--- src/rtl/seg_scan.sv ---
// seg_scan: time-multiplexed hex display scanner with frame-synchronous value update.
// A prescaler steps the selected digit every DIV cycles. A loaded value is staged
// and copied into the display register only when the scan wraps back to digit 0,
// so a frame never shows a mix of old and new digits. ackO pulses the cycle after
// the copy.
// Optional feature: define LEADING_ZERO_BLANK_EN to blank leading zero digits
// (digit 0 is always shown).
module seg_scan #(
    parameter int DIGITS = 8,
    parameter int DIV    = 50000
) (
    input  logic                  clkI,
    input  logic                  rst_nI,
    input  logic [4*DIGITS-1:0]   valueI,
    input  logic                  loadI,
    output logic                  ackO,
    output logic [3:0]            numO,
    output logic [DIGITS-1:0]     selO
);

    localparam int CW = $clog2(DIV);
    localparam int IW = $clog2(DIGITS);
    localparam logic [CW-1:0] CNT_LAST = CW'(DIV - 1);
    localparam logic [IW-1:0] IDX_LAST = IW'(DIGITS - 1);

    logic [CW-1:0]          cnt;
    logic [IW-1:0]          idx;
    logic [DIGITS-1:0][3:0] disp;
    logic [DIGITS-1:0][3:0] stage;
    logic                   pending;
    logic                   ack;
    logic                   tick;
    logic                   apply;

    assign tick  = (cnt == CNT_LAST);
    assign apply = tick && (idx == IDX_LAST) && pending;
    assign ackO  = ack;

    // Prescaler and digit index: idx advances once every DIV cycles and wraps per frame.
    always_ff @(posedge clkI or negedge rst_nI) begin
        if (!rst_nI) begin
            cnt <= '0;
            idx <= '0;
        end else if (tick) begin
            cnt <= '0;
            idx <= (idx == IDX_LAST) ? '0 : idx + 1'b1;
        end else begin
            cnt <= cnt + 1'b1;
        end
    end

    // Staging and display: the latest load wins; the copy happens only on the frame-wrap tick.
    always_ff @(posedge clkI or negedge rst_nI) begin
        if (!rst_nI) begin
            disp    <= '0;
            stage   <= '0;
            pending <= 1'b0;
            ack     <= 1'b0;
        end else begin
            ack <= apply;
            if (apply) begin
                disp <= stage;
            end
            if (loadI) begin
                stage   <= valueI;
                pending <= 1'b1;
            end else if (apply) begin
                pending <= 1'b0;
            end
        end
    end

`ifdef LEADING_ZERO_BLANK_EN
    logic [DIGITS-1:0] lead;

    // lead[k] is set when digit k and every digit above it are zero.
    always_comb begin
        lead = '0;
        lead[DIGITS-1] = (disp[DIGITS-1] == 4'h0);
        for (int k = DIGITS - 2; k >= 0; k--) begin
            lead[k] = lead[k+1] && (disp[k] == 4'h0);
        end
    end
`endif

    // Output decode, fed only from the idx and display registers.
    always_comb begin
        numO = disp[idx];
        selO = ~(DIGITS'(1) << idx);
`ifdef LEADING_ZERO_BLANK_EN
        if ((idx != '0) && lead[idx]) begin
            selO = '1;
        end
`endif
    end

endmodule

--- config.mk ---
export PLATFORM = asap7
export DESIGN_NAME = seg_scan
export DESIGN_NICKNAME = d
export VERILOG_FILES = /design/src/rtl/seg_scan.sv
export SDC_FILE = /design/constraint.sdc
export NUM_CORES = 1
export LEC_CHECK = 0
export BUFFER_PORTS_ARGS = -buffer_cell BUFx3_ASAP7_75t_R
export CAP_MARGIN = 20
export CORE_AREA = 2.5 2.5 15 15.2
export CORNER = WC
export CTS_CLUSTER_SIZE = 10
export DETAILED_ROUTE_END_ITERATION = 10
export DIE_AREA = 0 0 17.5 17.7
export PLACE_DENSITY_LB_ADDON = 0.25
export SYNTH_ARGS = -nofsm -noshare
export SYNTH_HDL_FRONTEND = slang
export SYNTH_SLANG_ARGS = --single-unit
--- constraint.sdc ---
# times in ps, capacitances in fF
create_clock -name clkI -period 495 [get_ports clkI]
set_clock_uncertainty 20 [all_clocks]
set_input_delay 123.75 -clock clkI [delete_from_list [all_inputs] [get_ports clkI]]
set_output_delay 123.75 -clock clkI [all_outputs]
set_load 2 [all_outputs]
Word-level counts from Yosys, hierarchy flattened --
Cells that the tools add are included. W data, S select, Z words.
Cells by class: add/subtract/negate cells 2, magnitude comparators 1, eq/ne operators 2, shift operators 1, multiplexer cells 6, bitwise operators 1, reduce and logical (&&, ||, !) cells 3
Operators with widths (count):
- $add A16 B1 Y16 const B | 1
- $eq A16 B16 Y1 const B | 1
- $mux W16 | 1
- $bmux W4 S3 | 1
- $not A8 Y8 | 1
- $shl A1 B3 Y8 const A | 1
- $lt A3 B4 Y1 const B | 1
- $mux W4 | 1
- $add A3 B1 Y3 const B | 1
- $eq A3 B3 Y1 const B | 1
- $mux W3 | 1
- $logic_and A1 B1 Y1 | 2
- $mux W1 | 2
- $reduce_bool A2 Y1 | 1
Word-level totals: bits in registers 85, bits of input ports 35, output and inout bits 13, logic and storage cells 36

Longest topological paths before layout --
Gate-level depths: netlist of run 1.
word-level depth 5, gate-level depth with buffers 7, mapped depth without buffers 4

Least setup slack after synthesis of run 1 --
OpenSTA, ideal clock, no wires.
kind reg2out, start register idx[0], end output port numO[1], arrival time 333.6 ps, data required time 351.2 ps, slack 17.6 ps, stages on the path, launching flop included 6, path buffers 1, cell sequence DFFASRHQNx1 > INVx1 > BUFx2 > OA211x2 > OR3x1 > OA21x2
On the way: longest elaborated chain between the ends 2
RTL lines:
- start, declared | RTL line 27 | logic [IW-1:0] idx;
- start signal, assigned | RTL line 46 | idx <= (idx == IDX_LAST) ? '0 : idx + 1'b1;
- $bmux W4 S3 | RTL line 88 | numO = disp[idx];
- $mux W4 (not written as such) | RTL line 88
- end, declared | RTL line 17 | output logic [3:0] numO,
No other way between the ends. The select of a mux whose other input is x is not followed.

Worst setup path in the final report of run 1 --
start register idx[1], end output port numO[1]
Same word-level chain as after synthesis.

==> summary.md, run 1 <==
| Metric | Value |
|---|---|
| Outcome | complete, but fails checks |
| Failing checks | negative setup slack |
| IO buf count | 47 |
| Placed Cells incl. Taps | 646 |
| Switching power | 0.0699 mW |
| Final setup viols | 9 |
| DR WL/cell | 1.84 µm |
| Mapped Cells | 428 |
| WP data arrival | 438 ps |
| Peak supply drop | 1.29 mV |
| Filler cells | 848 |
| Core footprint | 154 µm² |
| Ant diodes | 0 |
| First DRT Iteration DRCs | 168 |
| Area growth syn-to-layout | 20.7% |
| Yosys warning count | 1 |
| Crit path time final | 582 ps |
| RSZ-0062 raised after global routing | true |
| Largest net degree at the start of global routing | 40 |
| Pins Over Slew Limit | 0 |
| Simple logic cell fraction of the synthesized area | 20.1% |
| Synth Register Bits | 85 |
| Synth Area per Inst | 0.143 µm² |
| Hold_ws | 26.8 ps |
| Detail Route Antenna Nets | 0 |
| FMAX | 1720 MHz |
| CTS tree | done |
| Via/cell ratio | 6.34 |
| Post-DP HPWL | 896 µm |
| Yosys top cell area share | 52.5% |
| Setup slack after layout | -86.7 ps |
| Post-synthesis compound-gate area fraction | 14.7% |
| Maxcap violations | 0 |
| Clock sinks | 85 |
| Post-synthesis xor/xnor area fraction | 2.87% |
| Tcrit/Tclk final | 118% |
| Die H | 17.7 µm |
| Main combinational cell family by area after synthesis | simple AND/OR/NAND/NOR gates |
| Crit end category | output pin |
| Number of global-route vias before repair | 3,909 |
| Clk root buf | BUFx4 |
| Crit Path Class | reg -> out |
| Distinct cells, synth | 24 |
| Final Non-Filler Cells | 666 |
| Pwr dens | 3370 mW/mm² |
| Netlist Area Pre-Place | 61.4 µm² |
| P_leak | 799 nW |
| Hold crit path type | in -> async |
| Fin. Hold Viols | 0 |
| Max Root-Sink Buffers | 2 |
| Final WL | 1220 µm |
| DRC viols | 0 |
| CP required | 351 ps |
| Nets | 604 |
| Num rows | 46 |
| TritonRoute pass-1 iters | 4 |
| IO Pins | 48 |
| Seq/Total Area, Yosys | 52.5% |
| Critical Path Source Type | flop |
| CTS clk-pin slew, worst paths | 37 ps |
| Die width | 17.5 µm |
| Adder-Cell Fraction of Synth Area | 0% |
| GPL Wtd Cong | 0.539 |
| Gr usage total | 4.89% |
| Register share of total power | 45.2% |
| Power, Total | 0.250 mW |
| Initial Utilization | 39.8% |
| Dpl ws | 15.0 ps |
| Synth top area cells | DFFASRHQNx1, OR4x1, OA21x2 |
| Worst slew pin tran | 129 ps |
| Gate power share | 10.1% |
| Worst skew pair latency | 94 ps |
| Total number of vias | 4,220 |
| First-pass GRT wire length | 1970 µm |
| H-tree levels | 3 |
| Max_slew headroom | 59.7% |
| Die ar. | 310 µm² |
| Layout cell share with drive strength beyond 1 | 27.9% |
| Crit Path Max Fanout | 24 |
| Total negative setup slack | -376 ps |
| Sw frac | 28.0% |
| Most frequent cells in the layout | DFFASRHQNx1, TIEHIx1, INVx1, BUFx3, OR4x1 |
| Area leader, netlist | DFFASRHQNx1 |
| Grt total ovfl | 0 |
| Cts bufs inserted | 9 |
| Design internal power | 0.179 mW |
| Clock power share | 44.7% |
==> critical path: stages (launching register included) <==
cell         delay (ps)
DFFASRHQNx1          99
BUFx6f               51
NAND2x1              18
OA211x2              54
OR4x1                60
OA21x2               29
BUFx3                30
==> state kept, by name (all words and copies together), names as in the netlist <==
signal,flops
disp,32
stage,32
cnt,16
idx,3
ackO,1
pending,1
==> repair_timing <==
action                                  in CTS  in global routing
endpoints found under the hold margin        0                  0
resized for setup                            9                  4
cloned                                       1                  0
pin swaps                                    1                  2
endpoints found under the setup margin      10                 12
setup buffers                                3                  1
hold buffers                                 0                  0
==> Yosys cell counts, drive strengths merged <==
cell        n
NOR2       36
AND2        3
INV        77
OR3        17
OA21       37
OR5         2
NAND3       1
XOR2        7
OAI21       4
NAND2      15
BUF        30
AND5        1
AO21       39
DFFASRHQN  85
AND4        3
AND3       12
OR2         1
TIEHI       1
OA211      12
XNOR2       4
OR4        41
==> layer usage <==
metal  wire length, µm  global-route usage [%]  up-vias
M7                   0                       0        -
M4                 106                    1.63       49
M2                 480                    11.3     2351
M1                   -                       -     1607
M5                  76                    2.64        0
M3                 560                    8.61      213
M6                   0                       0        0
==> area by class of cell <==
cell class / count / area [µm²] / area share, %
sequential: 85 / 32.2 / 43.5
clock inverter: 1 / 0.0729 / 0.0983
inverter: 77 / 3.41 / 4.60
tie: 85 / 3.72 / 5.02
timing repair buffer: 75 / 6.77 / 9.13
timing repair inverter: 1 / 0.0875 / 0.118
tap: 92 / 2.68 / 3.62
multi-input combinational: 235 / 23.2 / 31.3
clock buffer: 15 / 1.98 / 2.68
==> kinds of logic (layout without fill, tap and decap cells) <==
logic type / after synthesis / count (layout)
xor+xnor: 11 / 11
flops: 85 / 85
other cells: 1 / 85
buf+inv: 107 / 169
simple gates: 132 / 132
compound gates: 92 / 92
==> metrics by stage <==
stage               instance area, µm²  utilization, %
finish                            74.1            48.1
global route                      74.1            48.1
CTS                               74.0            48.0
detailed placement                71.5            46.3
global placement                  71.5            46.3
floorplan                         65.1               -
==> worst paths after layout <==
path	startpoint	to	slack, ps	cells after the start
worst max-delay path	idx[1]	numO[1]	-87	6
worst min-delay path	rst_nI	stage[15]	27	1
worst max register to register	cnt[5]	cnt[13]	24	4
worst min register to register	stage[28]	stage[28]	85	2
max in group asynchronous	rst_nI	stage[9]	292	2
min in group clkI	valueI[6]	stage[6]	31	2
==> power by group through the flow <==
stage	registers, mW	clock network [mW]	logic [mW]
final	0.113	0.112	0.0253
after global routing	0.113	0.119	0.0271
after CTS	0.113	0.113	0.0253
after detailed placement	0.116	0	0.0252
after global placement	0.116	0	0.0251
after floorplan	0.115	0	0.0159
(Power assumes the default switching activity.)
==> run 2, diff against run 1 <==
--- a/config.mk
+++ b/config.mk
@@ -12,7 +12,7 @@
 export CTS_CLUSTER_SIZE = 10
 export DETAILED_ROUTE_END_ITERATION = 10
 export DIE_AREA = 0 0 17.5 17.7
-export PLACE_DENSITY_LB_ADDON = 0.25
+export PLACE_DENSITY_LB_ADDON = 0.3
 export SYNTH_ARGS = -nofsm -noshare
 export SYNTH_HDL_FRONTEND = slang
 export SYNTH_SLANG_ARGS = --single-unit
==> run 2 against run 1 <==
  * The run still ends with negative setup slack unresolved
  * First-iteration DRC count up 13%
  * Die area unchanged
  * Sequential power about the same
  * Register-to-register slack worse by 33 ps
  * Design area down 0.20%
  * Largest cell class unchanged
==> summary.md, run 2 (synthesis gave the netlist of run 1 again) <==
| Metric | Value |
|---|---|
| Outcome | complete, but fails checks |
| Failing checks | negative setup slack |
| P_leak | 794 nW |
| Uppermost layer routed | M5 |
| DR WL M4 | 109 µm |
| Worst skew pair latency | 94 ps |
| Crit path time final | 575 ps |
| Cts bufs inserted | 9 |
| Fin. Hold Viols | 0 |
| CP required | 351 ps |
| Post-DP HPWL | 914 µm |
| Area growth syn-to-layout | 20.5% |
| Largest net degree at the start of global routing | 44 |
| DP Area | 71.4 µm² |
| Crit path max-delay family | flip-flops |
| Die ar. | 310 µm² |
| Finished Cell Area | 74.0 µm² |
| Dpl ws | 16.6 ps |
| DR WL/cell | 1.89 µm |
| Layout cell share with drive strength beyond 1 | 27.8% |
| IO buf count | 47 |
| Crit Path Max Fanout | 14 |
| Clk root buf | BUFx4 |
| Detail Route Antenna Nets | 0 |
| Max_slew headroom | 49.4% |
| Setup slack after layout | -80.1 ps |
| Critical-path cell list | BUFx6f > NAND2x1 > OA211x2 > OR4x1 > OA21x2 > BUFx3 |
| Core footprint | 154 µm² |
| Routed length on M2 | 478 µm |
| Peak supply drop | 1.08 mV |
| IO Pins | 48 |
| Pwr dens | 3160 mW/mm² |
| Hold_ws | 30.1 ps |
| Crit end category | output pin |
| Nets | 605 |
| Clock sinks | 85 |
| Total number of vias | 4,236 |
| Final setup viols | 39 |
| Critical Path Max Stage Delay | 103 ps |
| Initial Utilization | 39.8% |
| WP data arrival | 431 ps |
| Hold_buf cts | 0 |
| Gr usage total | 4.99% |
| Routed wl M3 | 593 µm |
| Sum of buffers and inverters on the critical path | 2 |
| CTS clk-pin slew, worst paths | 39 ps |
| Pins Over Slew Limit | 0 |
| Power, Total | 0.233 mW |
| Number of global-route vias before repair | 3,954 |
| Tcrit/Tclk final | 116% |
| RSZ-0062 raised after global routing | true |
| Total negative setup slack | -567 ps |
| FMAX | 1740 MHz |
| Die H | 17.7 µm |
| Grt total ovfl | 0 |
| Crit Path Class | reg -> out |
| Slowest stage cell, crit path | DFFASRHQNx1 |
| TritonRoute pass-1 iters | 4 |
| Worst slew pin tran | 162 ps |
| Most frequent cells in the layout | DFFASRHQNx1, TIEHIx1, INVx1, BUFx3, OR4x1 |
| Maxcap violations | 0 |
| Max Root-Sink Buffers | 2 |
| Top flop regs | disp: 32 flops, stage: 32 flops, cnt: 16 flops |
| First DRT Iteration DRCs | 189 |
| Ant diodes | 0 |
| Num rows | 46 |
| Final WL | 1260 µm |
| Die width | 17.5 µm |
| Hold crit path type | in -> reg |
| Filler cells | 833 |
| CTS tree | done |
| Via/cell ratio | 6.35 |
| H-tree levels | 3 |
| DRC viols | 0 |
| Critical Path Source Type | flop |
| GPL Wtd Cong | 0.533 |
| First-pass GRT wire length | 1990 µm |
==> run 2: power breakdown <==
part | switching (mW) | leakage [nW] | internal (mW)
Clock | 0.0524 | 27.5 | 0.0425
Combinational | 0.0143 | 590 | 0.0106
Sequential | 0.00399 | 176 | 0.109
==> run 2: metrics by stage <==
stage                     std cells  utilization (%)
after global routing            667             48.0
after floorplan                 512                -
after CTS                       666             47.8
final                           667             48.0
after detailed placement        646             46.3
after global placement          646             46.3
==> run 2: path summary, 6_finish.rpt <==
path	depth (start not counted)	start	slack, ps	end
min in group asynchronous	1	rst_nI	36	stage[6]
worst min-delay path	2	valueI[5]	30	stage[5]
worst max register to register	8	idx[1]	-10	disp[31]
max in group asynchronous	2	rst_nI	290	stage[22]
worst min register to register	2	disp[27]	85	disp[27]
worst max-delay path	6	idx[1]	-80	numO[1]
==> run 2: cell type report <==
type	instances	area [µm²]	share of cell area (%)
inverter	77	3.40	4.59
tap	92	2.68	3.63
clock buffer	13	1.44	1.95
timing repair buffer	77	7.12	9.62
sequential	85	32.2	43.6
clock inverter	3	0.219	0.296
multi-input combinational	235	23.2	31.3
tie	85	3.72	5.03
==> run 2: worst reg2reg max path, stage by stage (launching register included) <==
cell	delay (ps)
DFFASRHQNx1	109
BUFx6f	50
BUFx6f	33
BUFx6f	25
OR3x1	60
OR3x2	64
BUFx6f	42
OR4x1	66
OA21x2	29
==> run 2: what timing repair did <==
item / 4_1_cts / 5_1_grt
setup buffers: 4 / 1
resized for setup: 9 / 8
pin swaps: 1 / 1
setup endpoints to repair: 9 / 28
==> run 2: layer usage <==
| layer | up-vias | global-route usage, % |
|---|---|---|
| M1 | 1609 | - |
| M3 | 207 | 9.09 |
| M4 | 55 | 1.74 |
| M2 | 2365 | 11.0 |
| M7 | - | 0 |
| M5 | 0 | 2.71 |
| M6 | 0 | 0 |
==> run 3, diff against run 2 <==
==> config.mk (replaced) <==
export PLATFORM = asap7
export DESIGN_NAME = seg_scan
export DESIGN_NICKNAME = d
export VERILOG_FILES = /design/src/rtl/seg_scan.sv
export SDC_FILE = /design/constraint.sdc
export NUM_CORES = 1
export LEC_CHECK = 0
export CAP_MARGIN = 20
export CORE_AREA = 2.5 2.5 15 15.2
export CORNER = WC
export CTS_CLUSTER_SIZE = 10
export DETAILED_ROUTE_END_ITERATION = 10
export DIE_AREA = 0 0 17.5 17.7
export DONT_BUFFER_PORTS = 1
export SYNTH_ARGS = -nofsm -noshare
export SYNTH_HDL_FRONTEND = slang
export SYNTH_SLANG_ARGS = --single-unit
==> run 3 against run 2 <==
  * The run still ends with negative setup slack unresolved
  * Critical path type unchanged
  * Register-to-register slack better by 36 ps
  * Power up 3.1%
  * Worst hold slack worse by 21 ps
  * Largest cell class unchanged
  * Design area down 3.6%
  * Sequential share of layout area up 1.6 points
  * Via count down 4.1%
  * Clock-buffer cell count up 2
  * Flip-flop and latch count unchanged
  * Global-route usage down 0.22 points
  * Setup slack better by 16 ps
  * Utilization down 1.7 points
  * Cell count down 3.9%
==> summary.md, run 3 (synthesis gave the netlist of run 1 again) <==
| Metric | Value |
|---|---|
| Outcome | complete, but fails checks |
| Failing checks | negative setup slack |
| Area growth syn-to-layout | 16.2% |
| Max_slew headroom | 43.7% |
| First-pass GRT wire length | 1870 µm |
| Top flop regs | disp: 32 flops, stage: 32 flops, cnt: 16 flops |
| Crit end category | output pin |
| DRC viols | 0 |
| TritonRoute pass-1 iters | 3 |
| R2r endpoint | disp[7] |
| Nets | 579 |
| Peak supply drop | 1.12 mV |
| Initial Utilization | 39.8% |
| IO buf count | 0 |
| Critical Path Source Type | flop |
| WHS Path Cells | 1 |
| Largest net degree at the start of global routing | 86 |
| Worst skew pair latency | 96 ps |
| Critical Path Max Stage Delay | 100 ps |
| Crit Path Max Fanout | 11 |
| CP required | 351 ps |
| DR WL M4 | 93 µm |
| Die width | 17.5 µm |
| First DRT Iteration DRCs | 106 |
| P_leak | 722 nW |
| Worst slew pin tran | 180 ps |
| WP data arrival | 415 ps |
| Routed wl M3 | 575 µm |
| H-tree levels | 3 |
| Total number of vias | 4,061 |
| Crit Path Class | reg -> out |
| Power, Total | 0.241 mW |
| Cts bufs inserted | 9 |
| Post-DP HPWL | 860 µm |
| Pins Over Slew Limit | 0 |
| Via/cell ratio | 6.34 |
| Sum of buffers and inverters on the critical path | 1 |
| Slowest stage cell, crit path | DFFASRHQNx1 |
| Clock sinks | 85 |
| Hold EP | stage[18] |
| Hold path startpoint | valueI[18] |
| Setup slack after layout | -63.6 ps |
| IO Pins | 48 |
| Final setup viols | 8 |
| Hold crit path type | in -> reg |
| CTS clk-pin slew, worst paths | 39 ps |
| Layout cell share with drive strength beyond 1 | 24.8% |
| Max Root-Sink Buffers | 2 |
| Core footprint | 154 µm² |
| CTS tree | done |
| Crit path max-delay family | flip-flops |
| FMAX | 1790 MHz |
| Tcrit/Tclk final | 113% |
| Maxcap violations | 0 |
| Number of global-route vias before repair | 3,643 |
| Clk root buf | BUFx4 |
| Num rows | 46 |
| DR WL/cell | 1.89 µm |
| Total negative setup slack | -266 ps |
| Routed length on M2 | 481 µm |
| Ant diodes | 0 |
| Detail Route Antenna Nets | 0 |
| Fin. Hold Viols | 0 |
| Final core occ | 46.2% |
| Worst R2R Setup Slack | 27 ps |
| Gr usage total | 4.78% |
| Die ar. | 310 µm² |
| RSZ-0062 raised after global routing | true |
| R2r worst-path depth | 6 |
| Grt total ovfl | 0 |
| Die H | 17.7 µm |
| Crit path time final | 559 ps |
| Most frequent cells in the layout | DFFASRHQNx1, TIEHIx1, INVx1, BUFx2, OR4x1 |
| Critical-path cell list | BUFx3 > NAND2x1 > OA211x2 > OR4x1 > OA21x2 |
| Pwr dens | 3370 mW/mm² |
| Filler cells | 803 |
| Final WL | 1210 µm |
| Reg2reg start | idx[0] |
| GPL Wtd Cong | 0.556 |
[run 3: cell count changes in the layout (fill, tap and decap cells not counted), sizes merged]
cell,before,now
BUF,90,66
INV,80,78
[run 3: worst max-delay path by stage]
stage	startpoint	depth (start not counted)	slack, ps	end
floorplan	idx[0]	5	18	numO[1]
detailed placement	idx[0]	4	37	numO[1]
CTS	idx[1]	5	-66	numO[1]
finish	idx[1]	5	-64	numO[1]
global placement	idx[0]	4	39	numO[1]
global route	idx[1]	5	-82	numO[1]
[run 3: area by class of cell]
class	instances	area [µm²]	share of cell area, %
Inverter	77	3.46	4.84
Multi-Input combinational cell	235	23.2	32.5
Sequential cell	85	32.2	45.2
Tap cell	92	2.68	3.76
Clock inverter	1	0.0875	0.123
Timing Repair Buffer	51	4.08	5.72
Clock buffer	15	1.88	2.64
Tie cell	85	3.72	5.21
[run 3: metal layers]
| metal | up-vias | GRT usage, % | part of all wire [%] |
|---|---|---|---|
| M7 | - | 0 | 0 |
| M6 | 0 | 0 | 0 |
| M5 | 0 | 2.25 | 5.0 |
| M4 | 40 | 2.58 | 7.7 |
| M3 | 163 | 8.45 | 47 |
| M2 | 2301 | 10.3 | 40 |
| M1 | 1557 | - | - |
[run 3: through the flow]
stage	setup WS [ps]	std cells	hold WS [ps]	instance area, µm²
2_1_floorplan	17.6	512	70.6	65.1
3_3_place_gp	39.4	598	80.7	67.0
3_5_place_dp	37.3	598	80.6	67.0
4_1_cts	-65.9	615	3.12	69.4
5_1_grt	-81.9	641	0.00767	71.3
6_report	-63.6	641	8.64	71.3
[run 3: repair_timing]
item / in CTS / in global routing
setup buffers: 0 / 1
hold buffers: 1 / 25
endpoints found under the setup margin: 10 / 11
gates cloned: 0 / 0
endpoints found under the hold margin: 85 / 25
[run 3: report_power, final]
part | switching, mW | leakage (nW) | internal (mW)
Combinational | 0.0115 | 511 | 0.00827
Sequential | 0.00385 | 176 | 0.109
Clock | 0.0516 | 35.1 | 0.0558
Total | 0.0670 | 722 | 0.173
